This run uses the IHP SG13G2 PDK with a modified .lib file. The gates' delay, capacitance and power values were changed, so the results differ from those of the original IHP SG13G2. The other PDK files (.lef, .gds, wire RC) are unchanged.

==> config.mk <==
export PLATFORM = ihp-sg13g2
export DESIGN_NAME = urv_timer_irq_flat
export DESIGN_NICKNAME = d
export VERILOG_FILES = /design/src/rtl/urv_timer_irq_if.sv /design/src/rtl/urv_timer_irq.sv /design/src/flat_wrapper.sv
export SDC_FILE = /design/constraint.sdc
export NUM_CORES = 1
export LEC_CHECK = 0
export ABC_AREA = 0
export BUFFER_PORTS_ARGS = -buffer_cell sg13g2_buf_4
export CAP_MARGIN = 10
export CORE_AREA = 24 24 162 200
export DETAILED_ROUTE_END_ITERATION = 12
export DIE_AREA = 0 0 186 224
export LIB_FILES = /design/modified/sg13g2_stdcell_typ_1p20V_25C.lib
export PLACE_DENSITY = 0.8
export SYNTH_ARGS = -nofsm -noshare
export SYNTH_HDL_FRONTEND = slang
export SYNTH_SLANG_ARGS = --single-unit
==> constraint.sdc <==
create_clock -name clk_i -period 7.1 [get_ports clk_i]
set_input_delay 1.42 -clock clk_i [delete_from_list [all_inputs] [get_ports clk_i]]
set_output_delay 1.42 -clock clk_i [all_outputs]
set_load 0.02 [all_outputs]
==> src/rtl/urv_timer_irq_if.sv <==
// Register port between the core's peripheral decode and urv_timer_irq.
interface urv_timer_irq_if;
  logic        reg_we_i;
  logic [1:0]  reg_addr_i;
  logic [31:0] reg_wdata_i;
  logic [31:0] reg_rdata_o;

  modport master (
    output reg_we_i,
    output reg_addr_i,
    output reg_wdata_i,
    input  reg_rdata_o
  );

  modport slave (
    input  reg_we_i,
    input  reg_addr_i,
    input  reg_wdata_i,
    output reg_rdata_o
  );
endinterface

==> src/rtl/urv_timer_irq.sv <==
// Interrupt source stage: prescaled 32-bit compare timer (one-shot or
// auto-reload) driving tick_o, and a synchronised external IRQ driving irq_o.
module urv_timer_irq #(
  parameter int unsigned PRESCALE_WIDTH = 16,
  parameter int unsigned SYNC_STAGES    = 2
) (
  input  logic            clk_i,
  input  logic            rst_n_i,
  urv_timer_irq_if.slave  reg_if,
  input  logic            irq_ext_i,
  output logic            tick_o,
  output logic            irq_o
);

  typedef enum logic [1:0] {
    REG_CTRL     = 2'd0,
    REG_PRESCALE = 2'd1,
    REG_COMPARE  = 2'd2,
    REG_COUNT    = 2'd3
  } reg_sel_e;

  localparam logic [PRESCALE_WIDTH-1:0] PCNT_ONE = PRESCALE_WIDTH'(1);

  logic                      en_q, en_d;
  logic                      reload_q, reload_d;
  logic                      edge_q, edge_d;
  logic                      pend_q, pend_d;
  logic [PRESCALE_WIDTH-1:0] presc_q, presc_d;
  logic [PRESCALE_WIDTH-1:0] pcnt_q, pcnt_d;
  logic [31:0]               compare_q, compare_d;
  logic [31:0]               count_q, count_d;
  logic                      tick_q, tick_d;
  logic [SYNC_STAGES-1:0]    sync_q;
  logic                      irq_d_q;
  logic                      irq_q, irq_d;

  reg_sel_e sel;
  logic     ctrl_wr, presc_wr, cmp_wr, cnt_wr;
  logic     pcnt_run, strobe, match, tmr_upd, pend_set;
  logic     irq_s;

  assign sel      = reg_sel_e'(reg_if.reg_addr_i);
  assign ctrl_wr  = reg_if.reg_we_i && (sel == REG_CTRL);
  assign presc_wr = reg_if.reg_we_i && (sel == REG_PRESCALE);
  assign cmp_wr   = reg_if.reg_we_i && (sel == REG_COMPARE);
  assign cnt_wr   = reg_if.reg_we_i && (sel == REG_COUNT);

  // A CTRL write clearing EN freezes the prescaler in that same cycle.
  assign pcnt_run = en_q && !(ctrl_wr && !reg_if.reg_wdata_i[0]);
  assign strobe   = pcnt_run && (pcnt_q == presc_q) && !presc_wr;
  assign match    = strobe && (count_q == compare_q);
  // Register writes override the strobe's COUNT/EN update and its tick;
  // only a CTRL write still lets the match set PEND (set beats clear).
  assign tmr_upd  = strobe && !(ctrl_wr || cmp_wr || cnt_wr);
  assign pend_set = match && !(cmp_wr || cnt_wr);

  assign irq_s    = sync_q[SYNC_STAGES-1];

  // Next-state for configuration, prescaler, timer and output registers.
  always_comb begin
    en_d      = en_q;
    reload_d  = reload_q;
    edge_d    = edge_q;
    pend_d    = pend_q;
    presc_d   = presc_q;
    pcnt_d    = pcnt_q;
    compare_d = compare_q;
    count_d   = count_q;
    tick_d    = tmr_upd && match;
    irq_d     = edge_q ? (irq_s && !irq_d_q) : irq_s;

    if (presc_wr) begin
      presc_d = reg_if.reg_wdata_i[PRESCALE_WIDTH-1:0];
      pcnt_d  = '0;
    end else if (pcnt_run) begin
      pcnt_d = (pcnt_q == presc_q) ? '0 : pcnt_q + PCNT_ONE;
    end

    if (tmr_upd) begin
      if (!match) begin
        count_d = count_q + 32'd1;
      end else if (reload_q) begin
        count_d = '0;
      end else begin
        en_d = 1'b0;
      end
    end

    if (ctrl_wr) begin
      en_d     = reg_if.reg_wdata_i[0];
      reload_d = reg_if.reg_wdata_i[1];
      edge_d   = reg_if.reg_wdata_i[2];
      if (reg_if.reg_wdata_i[8]) pend_d = 1'b0;
    end
    if (pend_set) pend_d = 1'b1;

    if (cmp_wr) compare_d = reg_if.reg_wdata_i;
    if (cnt_wr) count_d   = reg_if.reg_wdata_i;
  end

  // State registers, all cleared asynchronously by reset.
  always_ff @(posedge clk_i or negedge rst_n_i) begin
    if (!rst_n_i) begin
      en_q      <= 1'b0;
      reload_q  <= 1'b0;
      edge_q    <= 1'b0;
      pend_q    <= 1'b0;
      presc_q   <= '0;
      pcnt_q    <= '0;
      compare_q <= '0;
      count_q   <= '0;
      tick_q    <= 1'b0;
      sync_q    <= '0;
      irq_d_q   <= 1'b0;
      irq_q     <= 1'b0;
    end else begin
      en_q      <= en_d;
      reload_q  <= reload_d;
      edge_q    <= edge_d;
      pend_q    <= pend_d;
      presc_q   <= presc_d;
      pcnt_q    <= pcnt_d;
      compare_q <= compare_d;
      count_q   <= count_d;
      tick_q    <= tick_d;
      sync_q    <= {sync_q[SYNC_STAGES-2:0], irq_ext_i};
      irq_d_q   <= irq_s;
      irq_q     <= irq_d;
    end
  end

  // Combinational read mux; reads have no side effects.
  always_comb begin
    reg_if.reg_rdata_o = '0;
    unique case (sel)
      REG_CTRL:     reg_if.reg_rdata_o = {23'd0, pend_q, 5'd0, edge_q, reload_q, en_q};
      REG_PRESCALE: reg_if.reg_rdata_o = 32'(presc_q);
      REG_COMPARE:  reg_if.reg_rdata_o = compare_q;
      REG_COUNT:    reg_if.reg_rdata_o = count_q;
      default:      reg_if.reg_rdata_o = '0;
    endcase
  end

  assign tick_o = tick_q;
  assign irq_o  = irq_q;

endmodule

==> src/flat_wrapper.sv <==
// flat-port wrapper written by rule: the top's interface ports become plain ports
module urv_timer_irq_flat 
#(
  parameter int unsigned PRESCALE_WIDTH = 16,
  parameter int unsigned SYNC_STAGES    = 2
)
  (clk_i, rst_n_i, irq_ext_i, tick_o, irq_o, reg_if_reg_we_i, reg_if_reg_addr_i, reg_if_reg_wdata_i, reg_if_reg_rdata_o);
  urv_timer_irq_if reg_if_i ();
  input  logic clk_i;
  input  logic rst_n_i;
  input  logic irq_ext_i;
  output logic tick_o;
  output logic irq_o;
  input wire logic [$bits(reg_if_i.reg_we_i)-1:0] reg_if_reg_we_i;
  input wire logic [$bits(reg_if_i.reg_addr_i)-1:0] reg_if_reg_addr_i;
  input wire logic [$bits(reg_if_i.reg_wdata_i)-1:0] reg_if_reg_wdata_i;
  output wire logic [$bits(reg_if_i.reg_rdata_o)-1:0] reg_if_reg_rdata_o;
  assign reg_if_i.reg_we_i = reg_if_reg_we_i;
  assign reg_if_i.reg_addr_i = reg_if_reg_addr_i;
  assign reg_if_i.reg_wdata_i = reg_if_reg_wdata_i;
  assign reg_if_reg_rdata_o = reg_if_i.reg_rdata_o;
  urv_timer_irq #(.PRESCALE_WIDTH(PRESCALE_WIDTH), .SYNC_STAGES(SYNC_STAGES)) u_core (.clk_i(clk_i), .rst_n_i(rst_n_i), .reg_if(reg_if_i), .irq_ext_i(irq_ext_i), .tick_o(tick_o), .irq_o(irq_o));
endmodule
==> ihp-sg13g2_excerpts/config.mk <==
# From ihp-sg13g2/config.mk (excerpt)
# The design's config.mk overrides what is set with ?=.
export DONT_USE_CELLS += \
sg13g2_lgcp_1 \
sg13g2_sighold \
sg13g2_slgcp_1 \
sg13g2_dfrbp_2
export IO_PLACER_V ?= Metal2
export IO_PLACER_H ?= Metal3
export MIN_ROUTING_LAYER    ?= Metal2
export MAX_ROUTING_LAYER    ?= Metal5
==> ihp-sg13g2_excerpts/tech.lef <==
# From ihp-sg13g2/lef/sg13g2_tech.lef (excerpt)
LAYER Metal2
  TYPE ROUTING ;
  DIRECTION VERTICAL ;
  PITCH 0.48 ;
  WIDTH 0.20 ;
END Metal2
LAYER Metal3
  TYPE ROUTING ;
  DIRECTION HORIZONTAL ;
  PITCH 0.42 ;
  WIDTH 0.20 ;
END Metal3
LAYER Metal4
  TYPE ROUTING ;
  DIRECTION VERTICAL ;
  PITCH 0.48 ;
  WIDTH 0.20 ;
END Metal4
LAYER Metal5
  TYPE ROUTING ;
  DIRECTION HORIZONTAL ;
  PITCH 0.42 ;
  WIDTH 0.20 ;
END Metal5
# From ihp-sg13g2/lef/sg13g2_stdcell.lef (excerpt)
SITE CoreSite
  CLASS CORE ;
  SIZE 0.48 BY 3.78 ;
END CoreSite
==> ihp-sg13g2_excerpts/setRC.tcl <==
# From ihp-sg13g2/setRC.tcl (excerpt)
# kohm/um and pF/um, for estimates until the routed wires are extracted.
set_layer_rc -layer Metal2 -resistance 2.53519E-03 -capacitance 1.69121E-04
set_layer_rc -layer Metal3 -resistance 1.54329E-03 -capacitance 1.82832E-04
set_layer_rc -layer Metal4 -resistance 6.31424E-04 -capacitance 1.66454E-04
set_layer_rc -layer Metal5 -resistance 6.84051E-04 -capacitance 8.57431E-05
set_wire_rc -signal -resistance 2.07259E-03 -capacitance 1.73072E-04
set_wire_rc -clock -resistance 2.48603E-03 -capacitance 1.44812E-04
==> ihp-sg13g2_excerpts/modified/cells.lib <==
/* modified .lib: these are not the original PDK's values */
/* An excerpt, not the whole library; the values are the modified ones that the flow read. Cells:
   for some kinds of gate, the type with the most total area after synthesis of the first run. It
   also covers part of the worst setup path after synthesis of the first run. Some of that path's
   arcs have their delay table, with only the index points near the path's slews and loads. Of an
   arc's conditions, only those that set its delay on the path are kept. Further tables are
   examples, with their first few index points only. Everything else is left out. */
/* /design/modified/sg13g2_stdcell_typ_1p20V_25C.lib (modified) */
library (sg13g2_stdcell_typ_1p20V_25C) {
  delay_model : table_lookup;
  capacitive_load_unit (1,pf);
  leakage_power_unit : "1pW";
  time_unit : "1ns";
  voltage_unit : "1V";
  input_threshold_pct_fall : 50;
  input_threshold_pct_rise : 50;
  nom_voltage : 1.2;
  output_threshold_pct_fall : 50;
  output_threshold_pct_rise : 50;
  slew_lower_threshold_pct_fall : 20;
  slew_lower_threshold_pct_rise : 20;
  slew_upper_threshold_pct_fall : 80;
  slew_upper_threshold_pct_rise : 80;
  power_lut_template (POWER_7x7ds1) {
    variable_1 : input_transition_time;
    variable_2 : total_output_net_capacitance;
  }
  lu_table_template (TIMING_DELAY_7x7ds1) {
    variable_1 : input_net_transition;
    variable_2 : total_output_net_capacitance;
  }
  power_lut_template (passive_POWER_7x1ds1) {
    variable_1 : input_transition_time;
  }
  cell (sg13g2_a22oi_1) {
    area : 10.8486;
    cell_leakage_power : 115.258;
    pin (Y) {
      direction : "output";
      function : "!((A1*A2)+(B1*B2))";
      max_capacitance : 0.3;
      timing () {
        related_pin : "A1";
        timing_sense : negative_unate;
        timing_type : combinational;
        cell_rise (TIMING_DELAY_7x7ds1) {
          index_1 ("0.0186, 0.0966, 0.174");
          index_2 ("0.001, 0.0234");
          values ( \
            "0.0951725, 0.326568", \
            "0.144369, 0.385187", \
            "0.173625, 0.433979" \
          );
        }
      }
    }
    pin (A1) {
      direction : "input";
      capacitance : 0.00319672;
    }
    pin (A2) {
      direction : "input";
      capacitance : 0.00318856;
    }
    pin (B1) {
      direction : "input";
      capacitance : 0.00312901;
    }
    pin (B2) {
      direction : "input";
      capacitance : 0.00310585;
    }
  }
  cell (sg13g2_and2_1) {
    area : 9.072;
    cell_leakage_power : 187.15;
    pin (X) {
      direction : "output";
      function : "(A*B)";
      max_capacitance : 0.3;
      timing () {
        related_pin : "A";
        timing_sense : positive_unate;
        timing_type : combinational;
        cell_rise (TIMING_DELAY_7x7ds1) {
          index_1 ("0.0186, 0.0966, 0.174");
          index_2 ("0.001, 0.0234, 0.039");
          values ( \
            "0.0749162, 0.152643, 0.202027", \
            "0.111291, 0.190117, 0.239415", \
            "0.13516, 0.21492, 0.264474" \
          );
        }
      }
    }
    pin (A) {
      direction : "input";
      capacitance : 0.00221203;
    }
    pin (B) {
      direction : "input";
      capacitance : 0.00220642;
    }
  }
  cell (sg13g2_buf_1) {
    area : 7.2576;
    cell_leakage_power : 122.452;
    pin (X) {
      direction : "output";
      function : "A";
      max_capacitance : 0.3;
      timing () {
        related_pin : "A";
        timing_sense : positive_unate;
        timing_type : combinational;
        cell_rise (TIMING_DELAY_7x7ds1) {
          index_1 ("0.0966, 0.174, 0.3294");
          index_2 ("0.0234, 0.039, 0.0648");
          values ( \
            "0.205935, 0.266167, 0.365272", \
            "0.235675, 0.295793, 0.395065", \
            "0.279732, 0.339737, 0.43856" \
          );
        }
      }
    }
    pin (A) {
      direction : "input";
      capacitance : 0.00226339;
    }
  }
  cell (sg13g2_buf_2) {
    area : 9.072;
    pin (X) {
      direction : "output";
      function : "A";
      max_capacitance : 0.6;
      timing () {
        related_pin : "A";
        timing_sense : positive_unate;
        timing_type : combinational;
        cell_rise (TIMING_DELAY_7x7ds1) {
          index_1 ("0.0186, 0.0966");
          index_2 ("0.001, 0.0468, 0.078");
          values ( \
            "0.0773743, 0.174159, 0.234554", \
            "0.129042, 0.227318, 0.287647" \
          );
        }
      }
    }
    pin (A) {
      direction : "input";
      capacitance : 0.00261926;
    }
  }
  cell (sg13g2_dfrbpq_1) {
    area : 48.9888;
    cell_leakage_power : 454.359;
    pin (Q) {
      direction : "output";
      function : "IQ";
      max_capacitance : 0.3;
      timing () {
        related_pin : "CLK";
        timing_sense : non_unate;
        timing_type : rising_edge;
        cell_rise (TIMING_DELAY_7x7ds1) {
          index_1 ("0.0186, 0.0966, 0.174");
          index_2 ("0.001, 0.0234");
          values ( \
            "0.214147, 0.303532", \
            "0.26562, 0.355792", \
            "0.300786, 0.390793" \
          );
        }
      }
    }
    pin (CLK) {
      direction : "input";
      capacitance : 0.00199417;
      internal_power () {
        rise_power (passive_POWER_7x1ds1) {
          index_1 ("0.0186, 0.0966, 0.174");
          values ( \
            "0.00596527, 0.00575667, 0.00577093" \
          );
        }
      }
    }
    pin (D) {
      direction : "input";
      capacitance : 0.00102213;
    }
    pin (RESET_B) {
      direction : "input";
      capacitance : 0.0036624;
    }
    ff (IQ,IQN) {
      clear : "RESET_B'";
      clocked_on : "CLK";
      next_state : "D";
    }
  }
  cell (sg13g2_inv_1) {
    area : 5.4432;
    cell_leakage_power : 91.3546;
    pin (Y) {
      direction : "output";
      function : "!(A)";
      max_capacitance : 0.3;
      timing () {
        related_pin : "A";
        timing_sense : negative_unate;
        timing_type : combinational;
        cell_rise (TIMING_DELAY_7x7ds1) {
          index_1 ("0.0186, 0.0966");
          index_2 ("0.001, 0.0234");
          values ( \
            "0.0341374, 0.140929", \
            "0.0661234, 0.211449" \
          );
        }
      }
    }
    pin (A) {
      direction : "input";
      capacitance : 0.00237998;
    }
  }
  cell (sg13g2_mux2_1) {
    area : 18.144;
    cell_leakage_power : 426.166;
    pin (X) {
      direction : "output";
      function : "(!S*A0)+(S*A1)";
      max_capacitance : 0.3;
      internal_power () {
        related_pin : "S";
        rise_power (POWER_7x7ds1) {
          index_1 ("0.0186, 0.0966");
          index_2 ("0.001, 0.0234, 0.039");
          values ( \
            "0.0061722, 0.00643101, 0.00644971", \
            "0.00611009, 0.00635578, 0.00639549" \
          );
        }
      }
    }
    pin (A0) {
      direction : "input";
      capacitance : 0.00211322;
    }
    pin (A1) {
      direction : "input";
      capacitance : 0.0021923;
    }
    pin (S) {
      direction : "input";
      capacitance : 0.00383824;
    }
  }
  cell (sg13g2_mux4_1) {
    area : 38.1024;
    pin (X) {
      direction : "output";
      function : "(A0*(!S0*!S1))+(A1*(S0*!S1))+(A2*(!S0*S1))+(A3*(S0*S1))";
      max_capacitance : 0.3;
      timing () {
        related_pin : "S0";
        timing_sense : negative_unate;
        timing_type : combinational;
        when : "(A2 * !A3 * S1)";
        cell_fall (TIMING_DELAY_7x7ds1) {
          index_1 ("0.0966, 0.174, 0.3294");
          index_2 ("0.001, 0.0234");
          values ( \
            "0.264904, 0.356211", \
            "0.293444, 0.384652", \
            "0.335438, 0.42643" \
          );
        }
      }
    }
    pin (A0) {
      direction : "input";
      capacitance : 0.00211462;
    }
    pin (A1) {
      direction : "input";
      capacitance : 0.0020974;
    }
    pin (A2) {
      direction : "input";
      capacitance : 0.0021136;
    }
    pin (A3) {
      direction : "input";
      capacitance : 0.00216054;
    }
    pin (S0) {
      direction : "input";
      capacitance : 0.00626907;
    }
    pin (S1) {
      direction : "input";
      capacitance : 0.00381372;
    }
  }
  cell (sg13g2_nand4_1) {
    area : 10.8864;
    cell_leakage_power : 86.0775;
    pin (Y) {
      direction : "output";
      function : "!(A*B*C*D)";
      max_capacitance : 0.3;
      timing () {
        related_pin : "A";
        timing_sense : negative_unate;
        timing_type : combinational;
        cell_rise (TIMING_DELAY_7x7ds1) {
          index_1 ("0.0186, 0.0966");
          index_2 ("0.001, 0.0234");
          values ( \
            "0.0446972, 0.148834", \
            "0.0861415, 0.219757" \
          );
        }
      }
    }
    pin (A) {
      direction : "input";
      capacitance : 0.00255522;
    }
    pin (B) {
      direction : "input";
      capacitance : 0.0026792;
    }
    pin (C) {
      direction : "input";
      capacitance : 0.00269587;
    }
    pin (D) {
      direction : "input";
      capacitance : 0.00266941;
    }
  }
  cell (sg13g2_nor2_1) {
    area : 7.2576;
    cell_leakage_power : 123.556;
    pin (Y) {
      direction : "output";
      function : "!(A+B)";
      max_capacitance : 0.3;
      timing () {
        related_pin : "A";
        timing_sense : negative_unate;
        timing_type : combinational;
        cell_rise (TIMING_DELAY_7x7ds1) {
          index_1 ("0.0186, 0.0966");
          index_2 ("0.001, 0.0234");
          values ( \
            "0.0532738, 0.219605", \
            "0.0833255, 0.259131" \
          );
        }
      }
    }
    pin (A) {
      direction : "input";
      capacitance : 0.0031319;
    }
    pin (B) {
      direction : "input";
      capacitance : 0.00300663;
    }
  }
  cell (sg13g2_o21ai_1) {
    area : 9.072;
    cell_leakage_power : 101.312;
    pin (Y) {
      direction : "output";
      function : "!((A1+A2)*B1)";
      max_capacitance : 0.3;
      timing () {
        related_pin : "A1";
        timing_sense : negative_unate;
        timing_type : combinational;
        cell_rise (TIMING_DELAY_7x7ds1) {
          index_1 ("0.0186, 0.0966, 0.174");
          index_2 ("0.001, 0.0234");
          values ( \
            "0.0995938, 0.333204", \
            "0.142069, 0.381488", \
            "0.169687, 0.42281" \
          );
        }
      }
    }
    pin (A1) {
      direction : "input";
      capacitance : 0.00279839;
    }
    pin (A2) {
      direction : "input";
      capacitance : 0.0027727;
    }
    pin (B1) {
      direction : "input";
      capacitance : 0.00266399;
    }
  }
  cell (sg13g2_or2_1) {
    area : 9.072;
    cell_leakage_power : 150.512;
    pin (X) {
      direction : "output";
      function : "(A+B)";
      max_capacitance : 0.3;
      timing () {
        related_pin : "A";
        timing_sense : positive_unate;
        timing_type : combinational;
        cell_rise (TIMING_DELAY_7x7ds1) {
          index_1 ("0.0186, 0.0966, 0.174");
          index_2 ("0.001, 0.0234, 0.039");
          values ( \
            "0.0800407, 0.173724, 0.235399", \
            "0.132813, 0.22724, 0.28899", \
            "0.166846, 0.262507, 0.324199" \
          );
        }
      }
    }
    pin (A) {
      direction : "input";
      capacitance : 0.0017775;
    }
    pin (B) {
      direction : "input";
      capacitance : 0.00165393;
    }
  }
  cell (sg13g2_xnor2_1) {
    area : 14.5152;
    cell_leakage_power : 223.982;
    pin (Y) {
      direction : "output";
      function : "!(A^B)";
      max_capacitance : 0.3;
      timing () {
        related_pin : "A";
        timing_sense : non_unate;
        timing_type : combinational;
        cell_rise (TIMING_DELAY_7x7ds1) {
          index_1 ("0.0186, 0.0966, 0.174");
          index_2 ("0.001, 0.0234, 0.039");
          values ( \
            "0.0598357, 0.205057, 0.303982", \
            "0.0901316, 0.240441, 0.339767", \
            "0.108952, 0.271004, 0.371187" \
          );
        }
      }
      internal_power () {
        related_pin : "B";
        rise_power (POWER_7x7ds1) {
          index_1 ("0.0186, 0.0966");
          index_2 ("0.001, 0.0234, 0.039");
          values ( \
            "0.00517053, 0.00514904, 0.00503173", \
            "0.00495136, 0.00505383, 0.00502893" \
          );
        }
      }
    }
    pin (A) {
      direction : "input";
      capacitance : 0.00584666;
    }
    pin (B) {
      direction : "input";
      capacitance : 0.00529184;
    }
  }
}
The following results are with the modified .lib, not the original.
---- Yosys cells after proc, flatten, opt, wreduce, memory -nomap -nowiden ----
Index checks and enable logic that the tools add are counted.
storage, ports and cells
  bits in registers ....................... 105
cells by class
  add/subtract/negate cells ............... 2
  reductions and logical operators ........ 32
  mux-type cells .......................... 16
  equality and inequality tests ........... 7
operators with widths
  operator                                                                  count
  32-bit 2-to-1 mux                                                         4
  32-bit case mux with 4 select lines                                       1
  16-bit 2-to-1 mux                                                         3
  32-bit by 1-bit adder with 32-bit output (second input constant)          1
  32-bit equality test                                                      1
  16-bit by 1-bit adder with 16-bit output (second input constant)          1
  16-bit equality test                                                      1
  1-bit logical AND                                                         13
  2-bit nonzero test                                                        6
  1-bit 2-to-1 mux                                                          8
  1-bit logical NOT                                                         6
  2-bit equality test (second input constant)                               2
  2-bit AND reduction                                                       2
  1-bit logical OR                                                          3
  3-bit by 1-bit inequality test with 1-bit output (second input constant)  1
  3-bit AND reduction                                                       1
  2-bit by 1-bit equality test with 1-bit output (second input constant)    1
  2-bit logical NOT                                                         1
  2-bit inequality test (second input constant)                             1

---- Logic depth before layout (Yosys ltp) ----
Gate-level depths: netlist of the first run.
  depth after elaboration ................. 11
  mapped depth ............................ 11
  depth with buffers taken out ............ 7

---- Least setup slack after synthesis of the first run ----
No wires, ideal clock.
  kind .................................... input port to output port
  from .................................... input port reg_if_reg_addr_i[1]
  to ...................................... output port reg_if_reg_rdata_o[0]
  stages on the path ...................... 4
  setup slack ............................. 3.163 ns
  path buffers ............................ 3
  arrival ................................. 2.517 ns
  path through ............................ buf_2 buf_1 buf_1 mux4_1
between the ends
  cells in the longest elaborated chain, start to end .. 2
ends and longest elaborated chain
  element                                            line                  RTL
  from (decl)                                        flat_wrapper.sv:15    input wire logic [$bits(reg_if_i.reg_addr_i)-1:0] reg_if_reg_addr_i;
  2-bit equality test, or another cell as far along  urv_timer_irq.sv:135  unique case (sel)
  32-bit case mux with 4 select lines (*)            urv_timer_irq.sv:135
  to (decl)                                          flat_wrapper.sv:17    output wire logic [$bits(reg_if_i.reg_rdata_o)-1:0] reg_if_reg_rdata_o;
Every way passes the cells marked *; elsewhere a longest branch is shown, timed or not.

---- Final worst setup path of the first run ----
  from .................................... input port reg_if_reg_addr_i[1]
  to ...................................... output port reg_if_reg_rdata_o[3]
The elaborated chain is that of the path after synthesis.

---- The excerpt's cells in the synthesized netlist of the first run ----
instances and area
  cell type                      count  area (um^2)
  dfrbpq_1                       105    5143.8
  mux2_1                         70     1270.1
  xnor2_1                        38     551.6
  a22oi_1                        46     499.0
  o21ai_1                        45     408.2
  nand4_1                        30     326.6
  nor2_1                         45     326.6
  and2_1                         28     254.0
  inv_1                          45     244.9
  buf_1                          31     225.0
  buf_2                          17     154.2
  mux4_1                         4      152.4
  or2_1                          2      18.1
  types not in the excerpt (20)  200    2131.9
  total                          706    11706.6

---- Worst setup path after synthesis of the first run, arc by arc ----
No wires, ideal clock.
start of the path
  kind .................................... input port to output port
  input arrival ........................... 1.4200 ns
arc by arc
  cell type  arc      transitions   input transition (ns)  load capacitance (pF)  cell delay (ns)  arrival at the output (ns)
  buf_2      A to X   rise to rise  0.0000                 0.0308                 0.1279           1.5479
  buf_1      A to X   rise to rise  0.1003                 0.0356                 0.2543           1.8022
  buf_1      A to X   rise to rise  0.2112                 0.0432                 0.3223           2.1245
  mux4_1     S0 to X  rise to fall  0.2542                 0.0200                 0.3924           2.5169
at the end point
  arrival ................................. 2.5169 ns
  required time ........................... 5.6800 ns
  setup slack ............................. 3.1631 ns

The following results are with the modified .lib, not the original.
==> impl_results.md, run 1 <==
- CTS root buf: buf_8
- Top_reg_cell synth: dfrbpq_1
- P_leak: 1013 nW
- Routed WL: 26.12 mm
- Input/output buffers: 71
- # hold bufs at CTS: 0
- Slew HR: 0.6923
- Net Sw Frac: 0.3041
- Initial Utilization: 0.4997
- Seq pwr share: 0.471
- I/O Pins: 72
- Drt wl/cell: 32.41 um
- Gr usage total: 0.08562
- Latest clock arrival within the worst-skew pair: 0.44 ns
- Die Y: 224 um
- Routability cong.: 0.5030
- Antenna Violating Nets Remaining: 0
- Hpwl dp: 20.91 mm
- Fin cells: 806
- Startpoint type of the worst setup path: input pin
- Worst hold-check path type: reg2reg
- Status: complete, but fails checks
- Max Fclk: 234.9 MHz
- Initial antenna violation count: 0
- # diodes: 0
- Most common cell in the netlist: dfrbpq_1
- Postcts setup bufs: 0
- P_sw: 0.3601 mW
- H-tree levels: 4
- DP Area: 12600 um^2
- Slowest-stage cell, CP: buf_1
- Metal3 routed WL: 11.14 mm
- VDD IR max: 2.944 mV
- Syn Inst Count: 706
- Clock slew at reported path FFs: 0.04 ns
- Fin crit share: 0.5996
- RSZ-0062 raised after global routing: no
- CTS max path bufs: 2
- Power density over cell area: 88.39 nW/um^2
- Slew Limit Fails: 0
- CP dominant cell by count: buf_4
- Syn Std Cell Area: 11710 um^2
- Max-fanout violation count: 1
- Total negative slack: 0 ns
- Sequential area share after synthesis: 0.4394
- CTS sink cnt: 105
- Setup violations, final: 0
- Final Hold Vio Count: 0
- Clk pwr share: 0.338
- Die area: 41660 um^2
- Metal4 routed WL: 1.989 mm
- Buffer and inverter count on the worst path: 4
- Clock Skews: 0.009262 ns
- Setup Crit Path Kind: in2out
- Max incr delay on CP: 0.39 ns
- Critical Path Fanout Max: 8
- Post-CTS sizing: 0
- Worst slew pin tran: 0.7715 ns
- Comb pwr share: 0.191
- Synth Warn #: 1
- Crit path cell chain: buf_4, nor2b_1, buf_1, a22oi_1, inv_1, buf_4
- Synth top cells by count: 105 x dfrbpq_1, 70 x mux2_1, 46 x a22oi_1
- Count of cell types in the netlist: 33
- #FFs+latches synth: 105
- Required @ worst endpoint: 5.68 ns
- Tap Count: 0
- Internal power: 0.8232 mW
- Share of the synthesized area in the top cell type: 0.4394
- Core outline area: 23430 um^2
- FP Rows: 45
- TritonCTS buffer count: 17
- Die Width: 186 um
- Vias in the first global route: 5707
- Fin crit period: 4.257 ns
- Crit-path leading delay family: buffers and inverters
- Syn Nets: 744
- Vias: 5764
- CTS tree: done
- DRT iter0 DRCs: 376
- Failing checks: fanout limit
- Gr ovfl total: 0
- Area leader, netlist: dfrbpq_1
- DR vias/cell: 7.151
- DRC violations left: 0
- Largest net degree at the start of global routing: 17
- Synth area leaders: dfrbpq_1 44%, mux2_1 11%, xnor2_1 4.7%
- Global-route wire length before repair: 40.32 mm
- Total Power: 1.184 mW
- DP Cell Count: 782
- First-pass iteration count of the detailed router: 4
- P&R area growth vs syn: 14.44%
- Setup crit end kind: output pin
- Max-cap violations: 0
- Worst EP arrival: 2.84 ns
- # nets final: 839
- WL Metal2: 12.99 mm
- Syn avg cell area: 16.58 um^2
- Share of post-route cells with drive strength above 1: 0.1154
- Fin area: 13400 um^2
- WHS: 0.2700 ns
-- state kept, by name (all words and copies together) (netlist names), 2 cells and up --
register          cells
u_core.presc_q       16
u_core.pcnt_q        16
u_core.compare_q     32
u_core.sync_q         2
u_core.count_q       32
-- path summary, 6_finish.rpt --
path | start | end | slack (ns) | depth (start not counted)
setup / recovery | reg_if_reg_addr_i[1] | reg_if_reg_rdata_o[3] | 2.84 | 6
hold / removal | u_core.sync_q[0]$_DFF_PN0_ | u_core.sync_q[1]$_DFF_PN0_ | 0.27 | 0
setup reg to reg | u_core.pcnt_q[8]$_DFFE_PN0P_ | u_core.count_q[3]$_DFFE_PN0P_ | 3.62 | 8
hold reg to reg | u_core.sync_q[0]$_DFF_PN0_ | u_core.sync_q[1]$_DFF_PN0_ | 0.27 | 0
max in group asynchronous | rst_n_i | u_core.pcnt_q[10]$_DFFE_PN0P_ | 4.54 | 5
min in group asynchronous | rst_n_i | u_core.presc_q[8]$_DFFE_PN0P_ | 1.29 | 1
-- worst register-to-register path: stages (launching register included) --
cell      delay, ns
dfrbpq_1       0.34
xnor2_1        0.14
nand4_1        0.31
nor4_2         0.33
nand3b_1       0.60
a221oi_1       0.85
buf_1          0.42
a22oi_1        0.19
o21ai_1        0.09
-- metrics by stage --
stage / setup WS [ns] / utilization
after global placement: 2.901 / 0.5377
after floorplan: 3.163 / -
after CTS: 2.840 / 0.5718
after detailed placement: 2.847 / 0.5377
after global routing: 2.717 / 0.5718
final: 2.843 / 0.5718
-- kinds of logic after synthesis --
| group | count (synthesis) | synth area share |
|---|---|---|
| mux | 74 | 0.1215 |
| simple gates | 243 | 0.1911 |
| buf+inv | 103 | 0.07192 |
| compound gates | 125 | 0.1066 |
| flops | 105 | 0.4394 |
| xor+xnor | 56 | 0.06944 |
-- cell type report --
class,instances,area (um^2)
fill,1232,10030
multi-input combinational,498,5723
sequential,105,5144
timing repair buffer,134,1488
clock buffer,24,800.2
inverter,45,244.9
-- power by group through the flow --
| stage | clock network (mW) | logic [mW] | registers [mW] |
|---|---|---|---|
| final | 0.400 | 0.226 | 0.558 |
| after global routing | 0.425 | 0.249 | 0.567 |
| after CTS | 0.405 | 0.225 | 0.558 |
| after detailed placement | 0 | 0.222 | 0.562 |
| after global placement | 0 | 0.216 | 0.559 |
| after floorplan | 0 | 0.153 | 0.524 |
-- cells in the final DEF, fill, tap and decap left out, types with 27 or more instances in the layout --
cell type | Yosys | final
nand4_1 | 30 | 30
nor2_1 | 45 | 45
dfrbpq_1 | 105 | 105
o21ai_1 | 45 | 45
and2_1 | 28 | 28
inv_1 | 45 | 45
mux2_1 | 70 | 70
xnor2_1 | 38 | 38
buf_4 | 2 | 71
a21oi_1 | 27 | 27
nand2_1 | 41 | 41
buf_1 | 31 | 70
a22oi_1 | 46 | 46
-- routing by layer --
| layer | share of wire | vias to the layer above | GRT usage |
|---|---|---|---|
| Metal1 | - | 2759 | - |
| Metal2 | 0.50 | 2707 | 0.2123 |
| Metal3 | 0.43 | 294 | 0.1286 |
| Metal4 | 0.076 | 4 | 0.01058 |
| Metal5 | 0.00031 | - | 0 |
Note: power is estimated with default switching activity, not from simulation.
==> run 2, diff against run 1 <==
- PLACE_DENSITY: 0.8 -> 0.83
- clock period: 7.1 -> 3.7 ns (I/O delays scaled with it)
The following results are with the modified .lib, not the original.
==> run 2 against run 1 <==
Compared with the run above:
- the flow still finishes with violations (fanout limit)
- sequential power rose by 90%
- clock skew fell by 0.0054 ns
- worst setup slack got worse by 2.3 ns
- total power rose by 91%
- design area rose by 0.47%
- combinational power rose by 89%
- worst hold slack improved by 0.00091 ns
- non-clock buffer count rose by 8
- global-route usage fell by 0.35 points
- first-iteration DRC count rose by 9.0%
- critical endpoint unchanged
==> impl_results.md, run 2 (synthesis gave the netlist of run 1 again) <==
- TritonCTS buffer count: 17
- Slew Limit Fails: 0
- Latest clock arrival within the worst-skew pair: 0.43 ns
- Global-route wire length before repair: 38.79 mm
- Fin crit share: 0.8528
- Critical Path Fanout Max: 8
- DR vias/cell: 6.897
- Tap Count: 0
- Fin crit period: 3.155 ns
- Worst slew pin tran: 0.4917 ns
- VDD IR max: 3.298 mV
- Total negative slack: 0 ns
- Antenna Violating Nets Remaining: 0
- WL Metal2: 12.98 mm
- Max Fclk: 316.9 MHz
- Share of post-route cells with drive strength above 1: 0.1179
- Hpwl dp: 19.96 mm
- Post-CTS sizing: 0
- Metal3 routed WL: 10.36 mm
- # hold bufs at CTS: 0
- Worst hold start: u_core.sync_q[0]$_DFF_PN0_
- CTS max path bufs: 2
- CTS tree: done
- Worst hold-check path type: reg2reg
- Clock Skews: 0.003832 ns
- Final core occ: 0.5745
- Reg2Reg Setup Slack: 0.65 ns
- Initial Utilization: 0.4997
- P&R area growth vs syn: 14.98%
- Die Y: 224 um
- Setup crit start: reg_if_reg_addr_i[1]
- Clock slew at reported path FFs: 0.04 ns
- # diodes: 0
- DRT iter0 DRCs: 410
- Vias in the first global route: 5528
- Routed WL: 25.24 mm
- Setup Crit Path Kind: in2out
- Commonest cells after routing, fill and taps aside: 105 x dfrbpq_1, 75 x buf_1, 71 x buf_4
- Worst EP arrival: 2.42 ns
- Slew HR: 0.8039
- Vias: 5614
- Place WS: 0.5675 ns
- Gr usage total: 0.08210
- Status: complete, but fails checks
- DRC violations left: 0
- RSZ-0062 raised after global routing: no
- Power density over cell area: 168.0 nW/um^2
- Fin cells: 814
- Core outline area: 23430 um^2
- # nets final: 847
- WHS: 0.2710 ns
- Gr ovfl total: 0
- Total Power: 2.262 mW
- Die Width: 186 um
- Input/output buffers: 71
- Postcts setup bufs: 0
- Most common cell after layout, fill and taps aside: dfrbpq_1
- CTS sink cnt: 105
- First-pass iteration count of the detailed router: 4
- Required @ worst endpoint: 2.96 ns
- Max-cap violations: 0
- Failing checks: fanout limit
- Worst setup margin: 0.5445 ns
- DP Cell Count: 790
- Fin area: 13460 um^2
- Setup crit end kind: output pin
- Routability cong.: 0.4883
- FP Rows: 45
- DP Area: 12660 um^2
- Drt wl/cell: 31.01 um
- Metal4 routed WL: 1.900 mm
- P_leak: 999.7 nW
- Startpoint type of the worst setup path: input pin
- I/O Pins: 72
- CTS root buf: buf_8
- Setup violations, final: 0
- Max-fanout violation count: 1
- Die area: 41660 um^2
- Largest net degree at the start of global routing: 17
- Largest regs: u_core.compare_q: 32 flops, u_core.count_q: 32 flops
- Critical R2R Launch: u_core.pcnt_q[5]$_DFFE_PN0P_
- H-tree levels: 4
- Initial antenna violation count: 0
- Final Hold Vio Count: 0
## run 2: cell types whose count changed in the layout (fill, tap and decap cells not counted), sizes merged
cell | previous run | this run
buf | 158 | 166
## run 2: layout make-up
| class | count | area, um^2 |
|---|---|---|
| Clock buffer | 24 | 800.2 |
| Fill cell | 1256 | 9970 |
| Inverter | 45 | 244.9 |
| Multi-Input combinational cell | 498 | 5723 |
| Sequential cell | 105 | 5144 |
| Timing Repair Buffer | 142 | 1551 |
## run 2: metal layers
layer	global-route usage	share of wire	vias up
Metal5	0	0.00016	-
Metal4	0.006917	0.075	4
Metal3	0.1191	0.41	266
Metal2	0.2121	0.51	2565
Metal1	-	-	2779
## run 2: power by group
group	switching (mW)	total [mW]	internal [mW]
Sequential	0.136	1.06	0.928
Combinational	0.243	0.427	0.184
Clock	0.303	0.771	0.468
Total	0.681	2.26	1.58
## run 2: final timing paths
| kind | end | depth (start not counted) |
|---|---|---|
| setup reg to reg | u_core.count_q[23]$_DFFE_PN0P_ | 8 |
| min in group asynchronous | u_core.count_q[1]$_DFFE_PN0P_ | 1 |
| hold reg to reg | u_core.sync_q[1]$_DFF_PN0_ | 0 |
| max in group asynchronous | u_core.count_q[17]$_DFFE_PN0P_ | 4 |
| setup / recovery | reg_if_reg_rdata_o[3] | 7 |
| hold / removal | u_core.sync_q[1]$_DFF_PN0_ | 0 |
## run 2: worst max-delay path: stages
cell and delay (ns):
buf_4 0.09, buf_1 0.28, nor2b_1 0.38, buf_1 0.35
a22oi_1 0.26, inv_1 0.13, buf_4 0.18
==> run 3, diff against run 2 <==
- CORE_AREA: 24 24 162 200 -> 24 24 182 225
- DIE_AREA: 0 0 186 224 -> 0 0 206 249
- PLACE_DENSITY: 0.83 -> 0.68
The following results are with the modified .lib, not the original.
==> run 3 against run 2 <==
Compared with the run above:
- design area barely moved
- clock skew up 0.0099 ns
- the flow still finishes with violations (fanout limit)
- routed wire length up 2.5%
- clock power is essentially flat
- worst setup slack improved by 0.076 ns
- utilization shrank 14 points
- critical path type is now reg2reg
- die area rose by 23%
- via count shrank 2.4%
- sequential share of layout area hardly changed
- count of clock-buffer cells in the layout unchanged
- combinational power about the same
- largest cell class unchanged
- global-route usage fell by 1.4 points
==> impl_results.md, run 3 (synthesis gave the netlist of run 1 again) <==
- Status: complete, but fails checks
- Failing checks: fanout limit
- Critical Path Fanout Max: 8
- Setup Crit Path Kind: reg2reg
- Setup violations, final: 0
- Metal3 routed WL: 10.97 mm
- CTS max path bufs: 2
- Max-fanout violation count: 1
- Die Y: 249 um
- Fin crit share: 0.8322
- Required @ worst endpoint: 3.94 ns
- Latest clock arrival within the worst-skew pair: 0.44 ns
- Largest net degree at the start of global routing: 17
- Die area: 51290 um^2
- P&R area growth vs syn: 14.92%
- First-pass iteration count of the detailed router: 4
- # nets final: 844
- Crit path cell chain: xnor2_1, nand4_1, nor4_1, and3_1, a21o_1, buf_1, buf_1, nand3_1, nand4_1
- Critical R2R Capture: u_core.count_q[14]$_DFFE_PN0P_
- Gr ovfl total: 0
- Global-route wire length before repair: 39.41 mm
- P_leak: 1706 nW
- Min-Delay Endpoint: u_core.sync_q[1]$_DFF_PN0_
- Vias in the first global route: 5502
- Place WS: 0.6461 ns
- Clock slew at reported path FFs: 0.04 ns
- Critical R2R Launch: u_core.count_q[19]$_DFFE_PN0P_
- Slew HR: 0.7670
- DRC violations left: 0
- FF-to-FF path depth: 9
- Max Fclk: 324.8 MHz
- Initial Utilization: 0.3772
- # diodes: 0
- Clock Skews: 0.01377 ns
- Input/output buffers: 71
- Initial antenna violation count: 0
- Metal4 routed WL: 974 um
- Vias: 5479
- CTS sink cnt: 105
- Worst setup margin: 0.6210 ns
- TritonCTS buffer count: 17
- I/O Pins: 72
- Total negative slack: 0 ns
- Drt wl/cell: 31.89 um
- Slew Limit Fails: 0
- Max-cap violations: 0
- Die Width: 206 um
- FP Rows: 52
- DRT iter0 DRCs: 339
- Worst hold start: u_core.sync_q[0]$_DFF_PN0_
- Post-CTS sizing: 0
- Crit-path leading delay family: simple AND/OR/NAND/NOR gates
- Worst slew pin tran: 0.5841 ns
- Commonest cells after routing, fill and taps aside: 105 x dfrbpq_1, 73 x buf_4, 70 x mux2_1, 70 x buf_1, 46 x a22oi_1
- Buffer and inverter count on the worst path: 2
- Slowest-stage cell, CP: nand4_1
- CTS root buf: buf_8
- Routability cong.: 0.4996
- WL Metal2: 13.89 mm
- Tap Count: 0
- Largest regs: u_core.compare_q: 32 flops, u_core.count_q: 32 flops
- Setup crit end kind: register
- Fin crit period: 3.079 ns
- Max incr delay on CP: 0.41 ns
- Antenna Violating Nets Remaining: 0
- Power density over cell area: 168.0 nW/um^2
- Worst hold-check path type: reg2reg
- Most common cell after layout, fill and taps aside: dfrbpq_1
- Postcts setup bufs: 0
- CTS tree: done
- Hpwl dp: 20.76 mm
- RSZ-0062 raised after global routing: no
- Startpoint type of the worst setup path: register
- Share of post-route cells with drive strength above 1: 0.1208
- DR vias/cell: 6.756
- H-tree levels: 4
- Reg2Reg Setup Slack: 0.62 ns
- Final Hold Vio Count: 0
- # hold bufs at CTS: 0
- WHS Path Cells: 0
- Core outline area: 31040 um^2
- Worst EP arrival: 3.32 ns
- Routed WL: 25.86 mm
- VDD IR max: 2.300 mV
- Gr usage total: 0.06823
run 3: worst register-to-register path: cells and delay by family, from the launching register on:
| family | cells | stage delay [ns] |
|---|---|---|
| simple gates | 5 | 1.41 |
| buf+inv | 2 | 0.51 |
| compound gates | 1 | 0.40 |
| xor+xnor | 1 | 0.17 |
| flops | 1 | 0.39 |
run 3: worst max path at each step:
| stage | depth (start not counted) | start | slack (ns) | end |
|---|---|---|---|---|
| final | 9 | u_core.count_q[19]$_DFFE_PN0P_ | 0.62 | u_core.count_q[14]$_DFFE_PN0P_ |
| after global routing | 9 | u_core.count_q[19]$_DFFE_PN0P_ | 0.34 | u_core.count_q[14]$_DFFE_PN0P_ |
| after CTS | 9 | u_core.compare_q[10]$_DFFE_PN0P_ | 0.67 | u_core.count_q[11]$_DFFE_PN0P_ |
| after detailed placement | 10 | reg_if_reg_addr_i[1] | 0.65 | u_core.count_q[11]$_DFFE_PN0P_ |
| after global placement | 9 | u_core.compare_q[10]$_DFFE_PN0P_ | 0.65 | u_core.count_q[14]$_DFFE_PN0P_ |
| after floorplan | 10 | reg_if_reg_we_i | 1.08 | u_core.count_q[23]$_DFFE_PN0P_ |
run 3: layout make-up:
type                    count  area (um^2)
inverters                  45        244.9
fillers                  1893        17590
multi-input cells         498         5723
clock buffers              24        800.2
flip-flops and latches    105         5144
repair buffers            139         1544
run 3: per-layer routing:
| metal | vias up | share of wire | global-route usage |
|---|---|---|---|
| Metal1 | 2770 | - | - |
| Metal2 | 2556 | 0.54 | 0.1775 |
| Metal3 | 151 | 0.42 | 0.1033 |
| Metal4 | 2 | 0.038 | 0 |
| Metal5 | - | 0.0012 | 0 |
run 3: per-stage QoR:
stage	total power, mW	utilization	std cells	hold slack (ns)	cell area, um^2
2_1_floorplan	1.299	-	706	0.2520	11710
3_3_place_gp	1.495	0.4077	787	0.2562	12660
3_5_place_dp	1.501	0.4077	787	0.2574	12660
4_1_cts	2.282	0.4335	811	0.2736	13460
5_1_grt	2.388	0.4335	811	0.2856	13460
6_report	2.261	0.4335	811	0.2719	13460
run 3: power breakdown:
| group | switching, mW | internal, mW | total, mW |
|---|---|---|---|
| clock | 0.303 | 0.467 | 0.772 |
| combinational | 0.246 | 0.184 | 0.430 |
| sequential | 0.130 | 0.928 | 1.06 |
